<file path="src/rtl/and4_sweep_ctrl.sv">
`default_nettype none
// +--------------------------------------------------------------------------+
// | Module      : and4_sweep_ctrl                                            |
// | Description : Drives all 16 {a,b,c,d} input patterns into a four-input   |
// |               AND gate, holds each for HOLD_CYCLES clocks, samples the   |
// |               gate output on the last hold clock and reports mismatches. |
// | Revision    : 1.0 - initial release                                      |
// +--------------------------------------------------------------------------+
module and4_sweep_ctrl #(
    parameter int HOLD_CYCLES = 4,   // legal range 2..255
    parameter int ERR_W       = 5
) (
    input  logic             clk,
    input  logic             rst,
    input  logic             start,
    input  logic             abort,
    output logic             a,
    output logic             b,
    output logic             c,
    output logic             d,
    input  logic             e,
    output logic             busy,
    output logic             done,
    output logic             pass,
    output logic [ERR_W-1:0] err_cnt,
    output logic             first_err_vld,
    output logic [3:0]       first_err_pat
);

    localparam logic [1:0] c_IDLE   = 2'd0;
    localparam logic [1:0] c_DRIVE  = 2'd1;
    localparam logic [1:0] c_SAMPLE = 2'd2;
    localparam logic [1:0] c_DONE   = 2'd3;

    // DRIVE covers all hold clocks but the last; SAMPLE is the final one.
    localparam logic [7:0]       c_HOLD_LAST = 8'(HOLD_CYCLES - 2);
    localparam logic [ERR_W-1:0] c_ERR_MAX   = '1;
    localparam logic [ERR_W-1:0] c_ERR_ONE   = {{(ERR_W-1){1'b0}}, 1'b1};

    logic [1:0]       r_state;
    logic [3:0]       r_pattern;
    logic [7:0]       r_hold_cnt;
    logic [3:0]       r_abcd;
    logic             r_busy;
    logic             r_done;
    logic             r_pass;
    logic [ERR_W-1:0] r_err_cnt;
    logic             r_first_err_vld;
    logic [3:0]       r_first_err_pat;

    logic             w_expected;
    logic             w_mismatch;
    logic [ERR_W-1:0] w_err_next;

    // Only the all-ones pattern should make the AND gate output high.
    assign w_expected = (r_pattern == 4'hF);
    assign w_mismatch = (e != w_expected);
    assign w_err_next = (w_mismatch && (r_err_cnt != c_ERR_MAX)) ?
                        (r_err_cnt + c_ERR_ONE) : r_err_cnt;

    // Sweep sequencer: state, pattern stepping, error accounting and outputs.
    always_ff @(posedge clk or posedge rst) begin
        if (rst) begin
            r_state         <= c_IDLE;
            r_pattern       <= 4'd0;
            r_hold_cnt      <= 8'd0;
            r_abcd          <= 4'd0;
            r_busy          <= 1'b0;
            r_done          <= 1'b0;
            r_pass          <= 1'b0;
            r_err_cnt       <= '0;
            r_first_err_vld <= 1'b0;
            r_first_err_pat <= 4'd0;
        end else begin
            case (r_state)
                c_IDLE, c_DONE: begin
                    if (abort) begin
                        r_state <= c_IDLE;
                        r_done  <= 1'b0;
                        r_pass  <= 1'b0;
                    end else if (start) begin
                        r_state         <= c_DRIVE;
                        r_pattern       <= 4'd0;
                        r_hold_cnt      <= 8'd0;
                        r_abcd          <= 4'd0;
                        r_busy          <= 1'b1;
                        r_done          <= 1'b0;
                        r_pass          <= 1'b0;
                        r_err_cnt       <= '0;
                        r_first_err_vld <= 1'b0;
                        r_first_err_pat <= 4'd0;
                    end
                end
                c_DRIVE: begin
                    if (abort) begin
                        // Partial error results stay visible until next start.
                        r_state <= c_IDLE;
                        r_abcd  <= 4'd0;
                        r_busy  <= 1'b0;
                    end else begin
                        r_hold_cnt <= r_hold_cnt + 8'd1;
                        if (r_hold_cnt == c_HOLD_LAST) begin
                            r_state <= c_SAMPLE;
                        end
                    end
                end
                c_SAMPLE: begin
                    if (abort) begin
                        r_state <= c_IDLE;
                        r_abcd  <= 4'd0;
                        r_busy  <= 1'b0;
                    end else begin
                        r_err_cnt <= w_err_next;
                        if (w_mismatch && !r_first_err_vld) begin
                            r_first_err_vld <= 1'b1;
                            r_first_err_pat <= r_pattern;
                        end
                        if (r_pattern == 4'hF) begin
                            // Completion is keyed on 15, so the counter never wraps.
                            r_state <= c_DONE;
                            r_done  <= 1'b1;
                            r_pass  <= (w_err_next == '0);
                            r_abcd  <= 4'd0;
                            r_busy  <= 1'b0;
                        end else begin
                            r_state    <= c_DRIVE;
                            r_pattern  <= r_pattern + 4'd1;
                            r_abcd     <= r_pattern + 4'd1;
                            r_hold_cnt <= 8'd0;
                        end
                    end
                end
                default: begin
                    r_state <= c_IDLE;
                end
            endcase
        end
    end

    assign {a, b, c, d}  = r_abcd;
    assign busy          = r_busy;
    assign done          = r_done;
    assign pass          = r_pass;
    assign err_cnt       = r_err_cnt;
    assign first_err_vld = r_first_err_vld;
    assign first_err_pat = r_first_err_pat;

endmodule
`default_nettype wire
</file>
<file path="config.mk">
export PLATFORM = ihp-sg13g2
export DESIGN_NAME = and4_sweep_ctrl
export DESIGN_NICKNAME = d
export VERILOG_FILES = /design/src/rtl/and4_sweep_ctrl.sv
export SDC_FILE = /design/constraint.sdc
export NUM_CORES = 1
export LEC_CHECK = 0
export BUFFER_PORTS_ARGS = -buffer_cell sg13g2_buf_2
export CORE_MARGIN = 20
export CORE_UTILIZATION = 30
export CTS_BUF_LIST = sg13g2_buf_16
export DETAILED_ROUTE_END_ITERATION = 16
export GPL_TIMING_DRIVEN = 0
export MAX_ROUTING_LAYER = Metal4
export SLEW_MARGIN = 20
export SYNTH_ARGS = -nofsm -noshare
export SYNTH_HDL_FRONTEND = slang
export SYNTH_SLANG_ARGS = --single-unit
</file>
<file path="constraint.sdc">
create_clock -name clk -period 1.5 [get_ports clk]
set_input_delay 0.15 -clock clk [delete_from_list [all_inputs] [get_ports clk]]
set_output_delay 0.15 -clock clk [all_outputs]
set_load 0.01 [all_outputs]
</file>
==> results of run 1 <==
worst max-delay path, stage by stage (launching register included):
cell	delay (ns)
dfrbpq_1	0.22
buf_16	0.10
buf_2	0.11
nor2_1	0.08
o21ai_1	0.11
buf_1	0.12
buf_2	0.14
buf_1	0.12
buf_2	0.15
a22oi_1	0.09
cell families after synthesis:
family	count (synthesis)	synth area share, %
XOR/XNOR	7	3.30
flip-flops	31	49.3
AND/OR/NAND/NOR	76	22.6
buffers and inverters	26	7.30
multiplexers	1	0.589
AO/OA/AOI/OAI	50	16.9
cell usage in the layout (no fill, tap or decap):
cell type,count
nand3_1,10
nor4_1,2
a21o_1,12
inv_1,18
or2_1,1
nor2b_1,3
and3_1,4
nand2_1,15
a22oi_1,10
nor2_1,11
nand3b_1,1
and2_1,7
buf_16,10
nor2b_2,1
buf_1,18
buf_4,1
buf_8,1
a221oi_1,1
dfrbpq_1,31
a21oi_1,11
nand2b_1,4
buf_2,27
nand4_1,9
nor3_1,5
xnor2_1,7
and4_1,3
mux2_1,1
o21ai_1,16
worst paths after layout:
check	endpoint	slack (ns)	depth (start not counted)
max in group asynchronous	r_pattern[1]	0.83	4
setup reg to reg	r_hold_cnt[4]	0.13	9
setup / recovery	r_hold_cnt[4]	0.13	9
hold / removal	done	0.28	4
hold reg to reg	first_err_pat[3]	0.29	2
min in group asynchronous	first_err_vld	0.36	3
power by group:
| part | switching [mW] | internal (mW) | total, mW |
|---|---|---|---|
| combinational | 0.140 | 0.112 | 0.251 |
| clock | 0.304 | 0.871 | 1.17 |
| sequential | 0.0398 | 1.22 | 1.26 |
| total | 0.483 | 2.20 | 2.68 |
state kept, by name (all words and copies together) (netlist names), 2 cells and up:
| name | count |
|---|---|
| first_err_pat | 4 |
| r_abcd | 4 |
| r_state | 2 |
| err_cnt | 5 |
| r_hold_cnt | 8 |
| r_pattern | 4 |
timing repair:
item                       in CTS  in global routing
setup endpoints to repair      11                 12
setup buffers                   2                  2
resized for setup               1                  3
pin swaps                       1                  2
routing by layer:
metal   GRT usage [%]  share of wire (%)
Metal5              -                  0
Metal4              0               0.82
Metal3           7.19                 44
Metal2           10.8                 55
final cells by class:
class / instances / area, um^2
clock buffer: 9 / 408
clock inverter: 1 / 5.44
timing repair buffer: 39 / 327
fill: 637 / 6080
inverter: 17 / 92.5
buffer: 9 / 132
multi-input combinational: 134 / 1340
sequential: 31 / 1520
stage by stage:
stage          util, %  worst slack [ns]
6_report          38.6             0.134
5_1_grt           38.6            0.0149
4_1_cts           38.4            0.0119
3_5_place_dp      34.0           -0.0623
3_3_place_gp      33.0             0.235
2_1_floorplan        -             0.407
==> impl_metrics.py, run 1 <==
metrics = {
    "placed_design": {
        "dp.cells": 226,
        "routabilityCongestion": 0.575,
        "dpl.hpwl_um": 4440,
        "place_area_um2": 3370,
        "port_buffers": 21,
    },
    "drt": {
        "drtIter0Drc": 55,
        "avgViaCountPerCell": 6.20,
        "metal2_length_um": 3230,
        "postRouteAntennaNets": 0,
        "drtPass1Iterations": 4,
        "metal3WireLength_um": 2590,
        "finalWirelength_um": 5870,
        "wl_metal4_um": 48,
        "routedWlPerCell_um": 24.4,
        "vias": 1488,
        "drc": 0,
    },
    "power_and_ir_drop": {
        "total_power_mw": 2.68,
        "pwr_density_cell_nw_per_um2": 701,
        "p_leak_nw": 402,
        "irDropWorstVdd_uv": 7360,
    },
    "cts": {
        "htreeDepth": 3,
        "cts.sinks": 31,
        "cts_buffer_depth": 2,
        "clkSlewWorstSetupHoldPaths_ns": 0.02,
        "clk_latency_ns": 0.16,
        "cts_tree": "done",
        "hold_buffers": 0,
        "cts_buffers": 9,
        "clk_root_buffer_cell": "buf_16",
    },
    "global_routing": {
        "grt_antenna_before_repair": 0,
        "grt_pass1_wl_um": 9530,
        "grt_max_degree": 9,
        "grt_pass1_vias": 1545,
        "grt-ovfl-total": 0,
        "grt_use_total_pct": 6.11,
    },
    "timing": {
        "drv_fanout": 0,
        "fmax_ghz": 0.732,
        "tightest_slew_ns": 0.239,
        "finalHoldViolCount": 0,
        "drv_slew": 0,
        "clock_skew_ns": 0.00631,
        "finalSetupViolations": 0,
        "slew-limit-headroom_pct": 90.5,
        "min_period_over_period_pct": 91.1,
        "period_minus_slack_ns": 1.37,
        "timing.hold.ws_ns": 0.280,
        "rsz0062_at_grt": "false",
        "timing.setup.tns_ns": 0,
    },
    "final_layout": {
        "design_area_um2": 3820,
        "antennaDiodeCount": 0,
        "area_growth_pct": 24.1,
        "stdcell_count": 240,
        "drive_gt1_share_pct": 16.7,
        "nNetsFinal": 246,
    },
    "setup_path": {
        "crit_required_ns": 1.53,
        "crit_fanout": 8,
        "r2r-start": "r_state[1]",
        "cp-start-kind": "flop",
        "critPathKind": "reg2reg",
        "endpoint_kind": "flop",
        "crit_start": "r_state[1]",
        "arrival_ns": 1.40,
    },
    "run": {
        "cap_viol_max_count": 0,
    },
    "floorplanning": {
        "die_area_um2": 20000,
        "die_w_um": 141,
        "start_util_pct": 31.1,
        "coreArea_um2": 9910,
        "ioPinCount": 22,
        "die_h_um": 141,
        "rows": 26,
        "taps": 0,
    },
    "worst_hold_path": {
        "worstHoldStart": "start",
        "hold_class": "in2reg",
    },
    "synthesis": {
        "synthTopCellsByCount": "dfrbpq_1 (31), inv_1 (17), o21ai_1 (16), nand2_1 (15), a21o_1 (12)",
        "ys_ff_latch": 31,
        "synth_top_cell_area_share_pct": 49.3,
        "ys_warn_count": 1,
        "syn_nets": 196,
        "netlist_area_um2": 3080,
        "post-synth-top-count-cell": "dfrbpq_1",
        "synth_top_area_cell": "dfrbpq_1",
        "syn_area_per_cell_um2": 16.1,
        "synth-main-ff-cell": "dfrbpq_1",
        "netlist_instances": 191,
        "synth-seq-area-share_pct": 49.3,
        "ys_types": 27,
        "synth_area_leaders": "dfrbpq_1 (49%), a21o_1 (4.9%), o21ai_1 (4.7%)",
    },
    "outcome": {
        "status": "completed",
    },
}
Power figures use the tool's default switching activity.
==> run 2, diff against run 1 <==
--- a/config.mk
+++ b/config.mk
@@ -5,6 +5,7 @@
 export SDC_FILE = /design/constraint.sdc
 export NUM_CORES = 1
 export LEC_CHECK = 0
+export ABC_AREA = 1
 export BUFFER_PORTS_ARGS = -buffer_cell sg13g2_buf_2
 export CORE_MARGIN = 20
 export CORE_UTILIZATION = 30
@@ -12,6 +13,7 @@
 export DETAILED_ROUTE_END_ITERATION = 16
 export GPL_TIMING_DRIVEN = 0
 export MAX_ROUTING_LAYER = Metal4
+export SETUP_SLACK_MARGIN = 0.4
 export SLEW_MARGIN = 20
 export SYNTH_ARGS = -nofsm -noshare
 export SYNTH_HDL_FRONTEND = slang
==> run 2 against run 1 <==
Effect of this change: register-to-register slack better by 0.30 ns; critical path depth up 1; utilization up 1.6 points; maximum frequency up 28%; worst setup slack better by 0.30 ns; die area down 5.6%; final cell count up 1.3%; sequential power up 17%; combinational power rose to 2.7 times the previous value; clock skew down 0.0046 ns; count of clock-buffer cells in the layout unchanged; hold slack better by 0.0022 ns.
==> impl_metrics.py, run 2 <==
metrics = {
    "final_layout": {
        "nNetsFinal": 249,
        "stdcell_count": 243,
        "post-route-util_pct": 40.3,
        "design_area_um2": 3690,
        "area_growth_pct": 29.7,
        "antennaDiodeCount": 0,
        "layout_commonest_cell": "inv_1",
        "final_cell_mix": "inv_1 (31), dfrbpq_1 (26), nand2_1 (24)",
        "top_register": "r_hold_cnt",
        "drive_gt1_share_pct": 29.2,
        "largest_reg_flops": 8,
        "fillers": 572,
    },
    "placed_design": {
        "routabilityCongestion": 0.605,
        "place_ws_ns": 0.249,
        "dp.cells": 219,
        "port_buffers": 21,
        "place_area_um2": 3070,
        "dpl.hpwl_um": 3830,
    },
    "timing": {
        "rsz0062_at_grt": "true",
        "worst_slack_ns": 0.432,
        "min_period_over_period_pct": 71.2,
        "clock_skew_ns": 0.00167,
        "finalSetupViolations": 0,
        "timing.setup.tns_ns": 0,
        "tightest_slew_ns": 0.232,
        "drv_fanout": 0,
        "period_minus_slack_ns": 1.07,
        "slew-limit-headroom_pct": 90.7,
        "fmax_ghz": 0.936,
        "finalHoldViolCount": 0,
        "drv_slew": 0,
    },
    "setup_path": {
        "crit_required_ns": 1.53,
        "crit_buf_inv": 3,
        "path_delay_family": "simple AND/OR/NAND/NOR gates",
        "endpoint_kind": "flop",
        "cp-start-kind": "flop",
        "r2r_cells": 10,
        "regToRegSetupSlack_ns": 0.43,
        "crit_start": "r_pattern[1]",
        "critPathKind": "reg2reg",
        "r2r-start": "r_pattern[1]",
        "arrival_ns": 1.09,
        "crit_fanout": 6,
        "crit_chain": "nand2_2 > nor2b_2 > nand2_2 > buf_1 > nor2_2 > nor2_2 > buf_8 > inv_1 > nor2_1 > nor3_1",
        "r2r-end": "r_hold_cnt[2]",
        "cp.depth": 10,
        "cp_slowest_cell": "dfrbpq_2",
        "slowest_delay_ns": 0.18,
        "crit_end": "r_hold_cnt[2]",
    },
    "drt": {
        "drc": 0,
        "avgViaCountPerCell": 5.58,
        "drtPass1Iterations": 4,
        "postRouteAntennaNets": 0,
        "finalWirelength_um": 5190,
        "vias": 1356,
        "routedWlPerCell_um": 21.4,
        "drtIter0Drc": 66,
    },
    "synthesis": {
        "syn_area_per_cell_um2": 14.7,
        "netlist_instances": 193,
        "ys_warn_count": 1,
        "syn_nets": 198,
        "synth-main-ff-cell": "dfrbpq_1",
        "ys_ff_latch": 31,
        "synth_area_leaders": "dfrbpq_1 (53%), nand2_1 (7.7%), o21ai_1 (6.4%)",
        "synth_top_area_cell": "dfrbpq_1",
        "synthTopCellsByCount": "inv_1 (33), dfrbpq_1 (31), nand2_1 (30), nor2_1 (21), o21ai_1 (20)",
        "netlist_area_um2": 2840,
        "post-synth-top-count-cell": "inv_1",
        "ys_types": 20,
        "synth-seq-area-share_pct": 53.4,
        "synth_top_cell_area_share_pct": 53.4,
    },
    "cts": {
        "cts_buffer_depth": 2,
        "htreeDepth": 3,
        "clk_root_buffer_cell": "buf_16",
        "cts_buffers": 9,
        "hold_buffers": 0,
        "clk_latency_ns": 0.16,
        "cts_tree": "done",
        "clkSlewWorstSetupHoldPaths_ns": 0.02,
        "cts.sinks": 31,
    },
    "floorplanning": {
        "ioPinCount": 22,
        "rows": 25,
        "die_h_um": 137,
        "coreArea_um2": 9160,
        "start_util_pct": 31.0,
        "die_w_um": 137,
        "die_area_um2": 18900,
        "taps": 0,
    },
    "power_and_ir_drop": {
        "irDropWorstVdd_uv": 6360,
        "p_leak_nw": 365,
        "pwr_density_cell_nw_per_um2": 895,
    },
    "global_routing": {
        "grt-ovfl-total": 0,
        "grt_antenna_before_repair": 0,
        "grt_pass1_vias": 1418,
        "grt_use_total_pct": 5.50,
        "grt_max_degree": 9,
        "grt_pass1_wl_um": 8170,
    },
    "outcome": {
        "status": "completed",
    },
    "worst_hold_path": {
        "hold_class": "reg2reg",
    },
    "run": {
        "cap_viol_max_count": 0,
    },
}
-- run 2: changes by cell type in the layout (fill, tap and decap cells not counted), moves of 5 or more --
cell	before	now
a21o_1	12	0
a22oi_1	10	2
and2_1	7	0
buf_2	27	21
dfrbpq_1	31	26
dfrbpq_2	0	5
inv_1	18	31
inv_2	0	6
nand2_1	15	24
nand2_2	0	12
nand4_1	9	1
nor2_2	0	10
-- run 2: where the power goes --
| group | total, mW | internal (mW) | switching, mW |
|---|---|---|---|
| Combinational | 0.666 | 0.266 | 0.400 |
| Sequential | 1.48 | 1.39 | 0.0866 |
| Clock | 1.16 | 0.870 | 0.285 |
| Total | 3.30 | 2.53 | 0.771 |
-- run 2: stage by stage --
stage | power, mW | hold slack [ns]
2_1_floorplan | 1.83 | 0.290
3_3_place_gp | 2.02 | 0.282
3_5_place_dp | 2.03 | 0.282
4_1_cts | 3.25 | 0.285
5_1_grt | 3.44 | 0.308
6_report | 3.30 | 0.282
-- run 2: worst reg2reg max path, stage delays in order (launching register included) --
cell	delay, ns
dfrbpq_2	0.18
nand2_2	0.08
nor2b_2	0.10
nand2_2	0.08
buf_1	0.08
nor2_2	0.08
nor2_2	0.08
buf_8	0.09
inv_1	0.03
nor2_1	0.04
nor3_1	0.10
-- run 2: worst min-delay path by stage --
stage | startpoint | to | slack, ns | cells after the start
after floorplan | r_hold_cnt[1] | r_hold_cnt[1] | 0.29 | 2
after global placement | first_err_pat[0] | first_err_pat[0] | 0.28 | 2
after detailed placement | first_err_pat[1] | first_err_pat[1] | 0.28 | 2
after CTS | abort | r_pattern[3] | 0.29 | 4
after global routing | first_err_pat[1] | first_err_pat[1] | 0.31 | 2
final | first_err_pat[1] | first_err_pat[1] | 0.28 | 2
-- run 2: kinds of logic (layout without fill, tap and decap cells) --
| logic type | count (synthesis) | after routing | synth area share [%] |
|---|---|---|---|
| xor+xnor | 4 | 4 | 2.04 |
| flops | 31 | 31 | 53.4 |
| compound gates | 34 | 34 | 11.2 |
| buf+inv | 36 | 86 | 7.08 |
| simple gates | 88 | 88 | 26.3 |
-- run 2: area by class of cell --
cell class / count / area, um^2 / area share (%)
Clock buffer: 9 / 408 / 11.1
Clock inverter: 1 / 5.44 / 0.148
Inverter: 36 / 207 / 5.61
Multi-Input combinational cell: 126 / 1180 / 32.0
Sequential cell: 31 / 1530 / 41.4
Timing Repair Buffer: 40 / 361 / 9.79
-- run 2: routing by layer --
layer   up-vias  wire length, um  track usage, %  part of all wire (%)
Metal1      747                -               -                     -
Metal2      586             2640            8.67                    51
Metal3       23             2390            7.07                    46
Metal4        0              164           0.222                   3.2
Metal5        -                0               -                     0
-- run 2: what timing repair did --
action	CTS	global route
resized for setup	7	18
setup buffers	3	11
endpoints found under the setup margin	13	21
pin swaps	3	11
hold endpoints to repair	0	0
==> run 3, diff against run 2 <==
==> constraint.sdc (replaced) <==
create_clock -name clk -period 1.1 [get_ports clk]
set_input_delay 0.11 -clock clk [delete_from_list [all_inputs] [get_ports clk]]
set_output_delay 0.11 -clock clk [all_outputs]
set_load 0.01 [all_outputs]
==> run 3 against run 2 <==
Effect of this change: total power rose by 47%; first-iteration DRC count fell by 55%; sequential cell count did not move; clock power rose by 41%; critical path type unchanged; utilization rose by 4.5 points; global-route usage rose by 0.85 points; register-to-register slack got worse by 0.42 ns; hold slack got worse by 0.11 ns; die area did not move.
==> impl_metrics.py, run 3 (synthesis gave the netlist of run 2 again) <==
metrics = {
    "outcome": {
        "status": "completed",
    },
    "timing": {
        "finalHoldViolCount": 0,
        "tightest_slew_ns": 0.226,
        "worst_slack_ns": 0.0122,
        "finalSetupViolations": 0,
        "timing.setup.tns_ns": 0,
        "fmax_ghz": 0.919,
        "period_minus_slack_ns": 1.09,
        "drv_fanout": 0,
        "clock_skew_ns": 0.00262,
        "min_period_over_period_pct": 98.9,
        "rsz0062_at_grt": "true",
        "slew-limit-headroom_pct": 91.0,
        "drv_slew": 0,
    },
    "global_routing": {
        "grt_pass1_vias": 1479,
        "grt_pass1_wl_um": 9090,
        "grt_antenna_before_repair": 0,
        "grt_use_total_pct": 6.34,
        "grt_max_degree": 9,
        "grt-ovfl-total": 0,
    },
    "final_layout": {
        "design_area_um2": 4100,
        "drive_gt1_share_pct": 41.3,
        "layout_commonest_cell": "buf_1",
        "final_cell_mix": "buf_1 (37), buf_2 (36), inv_1 (29)",
        "nNetsFinal": 283,
        "antennaDiodeCount": 0,
        "area_growth_pct": 44.4,
        "top_register": "r_hold_cnt",
        "post-route-util_pct": 44.8,
        "largest_reg_flops": 8,
        "stdcell_count": 281,
    },
    "cts": {
        "cts_tree": "done",
        "cts.sinks": 31,
        "clkSlewWorstSetupHoldPaths_ns": 0.02,
        "clk_root_buffer_cell": "buf_16",
        "clk_latency_ns": 0.16,
        "hold_buffers": 0,
        "cts_buffers": 9,
        "htreeDepth": 3,
        "cts_buffer_depth": 2,
    },
    "setup_path": {
        "critPathKind": "reg2reg",
        "crit_required_ns": 1.13,
        "endpoint_kind": "flop",
        "cp-start-kind": "flop",
        "crit_fanout": 5,
        "arrival_ns": 1.12,
    },
    "drt": {
        "routedWlPerCell_um": 21.6,
        "drtIter0Drc": 30,
        "postRouteAntennaNets": 0,
        "avgViaCountPerCell": 5.22,
        "drc": 0,
        "vias": 1466,
        "drtPass1Iterations": 4,
        "finalWirelength_um": 6080,
    },
    "placed_design": {
        "dpl.hpwl_um": 3960,
        "dp.cells": 219,
        "place_ws_ns": -0.159,
        "place_area_um2": 3160,
        "port_buffers": 21,
        "routabilityCongestion": 0.602,
    },
    "floorplanning": {
        "die_area_um2": 18900,
        "start_util_pct": 31.0,
        "taps": 0,
        "coreArea_um2": 9160,
        "rows": 25,
        "ioPinCount": 22,
        "die_h_um": 137,
        "die_w_um": 137,
    },
    "run": {
        "cap_viol_max_count": 0,
    },
    "power_and_ir_drop": {
        "p_leak_nw": 343,
        "irDropWorstVdd_uv": 5660,
        "pwr_density_cell_nw_per_um2": 1180,
    },
    "worst_hold_path": {
        "hold_class": "in2async",
    },
}
## run 3: cell types whose count changed in the layout (fill, tap and decap cells not counted), moves of 5 or more
cell	before	now
nor3_1	5	0
nor3_2	2	7
nor2_2	10	16
buf_1	17	37
buf_2	21	36
nand2_2	12	18
nor2_1	15	9
nand2_1	24	18
## run 3: where the power goes
group	internal (mW)	switching [mW]
clock network	1.20	0.434
registers	1.91	0.113
logic	0.517	0.682
total	3.62	1.23
## run 3: timing repair
| action | in CTS | in global routing |
|---|---|---|
| setup buffers | 38 | 10 |
| setup endpoints to repair | 47 | 31 |
| pin swaps | 19 | 24 |
| resized for setup | 29 | 19 |
## run 3: worst max-delay path: stages, from the launching register on
cell,delay (ns)
dfrbpq_1,0.23
nand2_2,0.09
nor2_2,0.11
nand2_1,0.09
nand3_1,0.08
xnor2_1,0.11
buf_1,0.10
buf_1,0.07
nand2_2,0.04
o21ai_1,0.04
## run 3: final cells by class
class / instances / area, um^2
fillers: 568 / 5060
flip-flops and latches: 31 / 1530
multi-input cells: 126 / 1290
repair buffers: 74 / 619
clock buffers: 9 / 408
inverters: 36 / 225
clock inverters: 5 / 27.2
## run 3: metrics by stage
step                      hold WS [ns]  total power, mW
after floorplan                  0.262             2.55
after global placement           0.282             2.80
after detailed placement         0.283             2.83
after CTS                        0.160             4.73
after global routing             0.167             5.08
final                            0.171             4.85
## run 3: per-layer routing
layer | track usage [%] | vias to the layer above | wire [um]
Metal2 | 11.0 | 608 | 3270
Metal3 | 7.40 | 45 | 2520
Metal1 | - | 813 | -
Metal4 | 0.271 | 0 | 296
Metal5 | - | - | 0
## run 3: path summary, 6_finish.rpt
check	from	to	slack [ns]	depth (start not counted)
hold / removal	rst	pass	0.17	2
setup reg to reg	err_cnt[0]	err_cnt[0]	0.01	9
hold reg to reg	first_err_pat[0]	first_err_pat[0]	0.29	2
min in group clk	start	busy	0.24	4
max in group asynchronous	rst	r_pattern[3]	0.46	4
setup / recovery	err_cnt[0]	err_cnt[0]	0.01	9
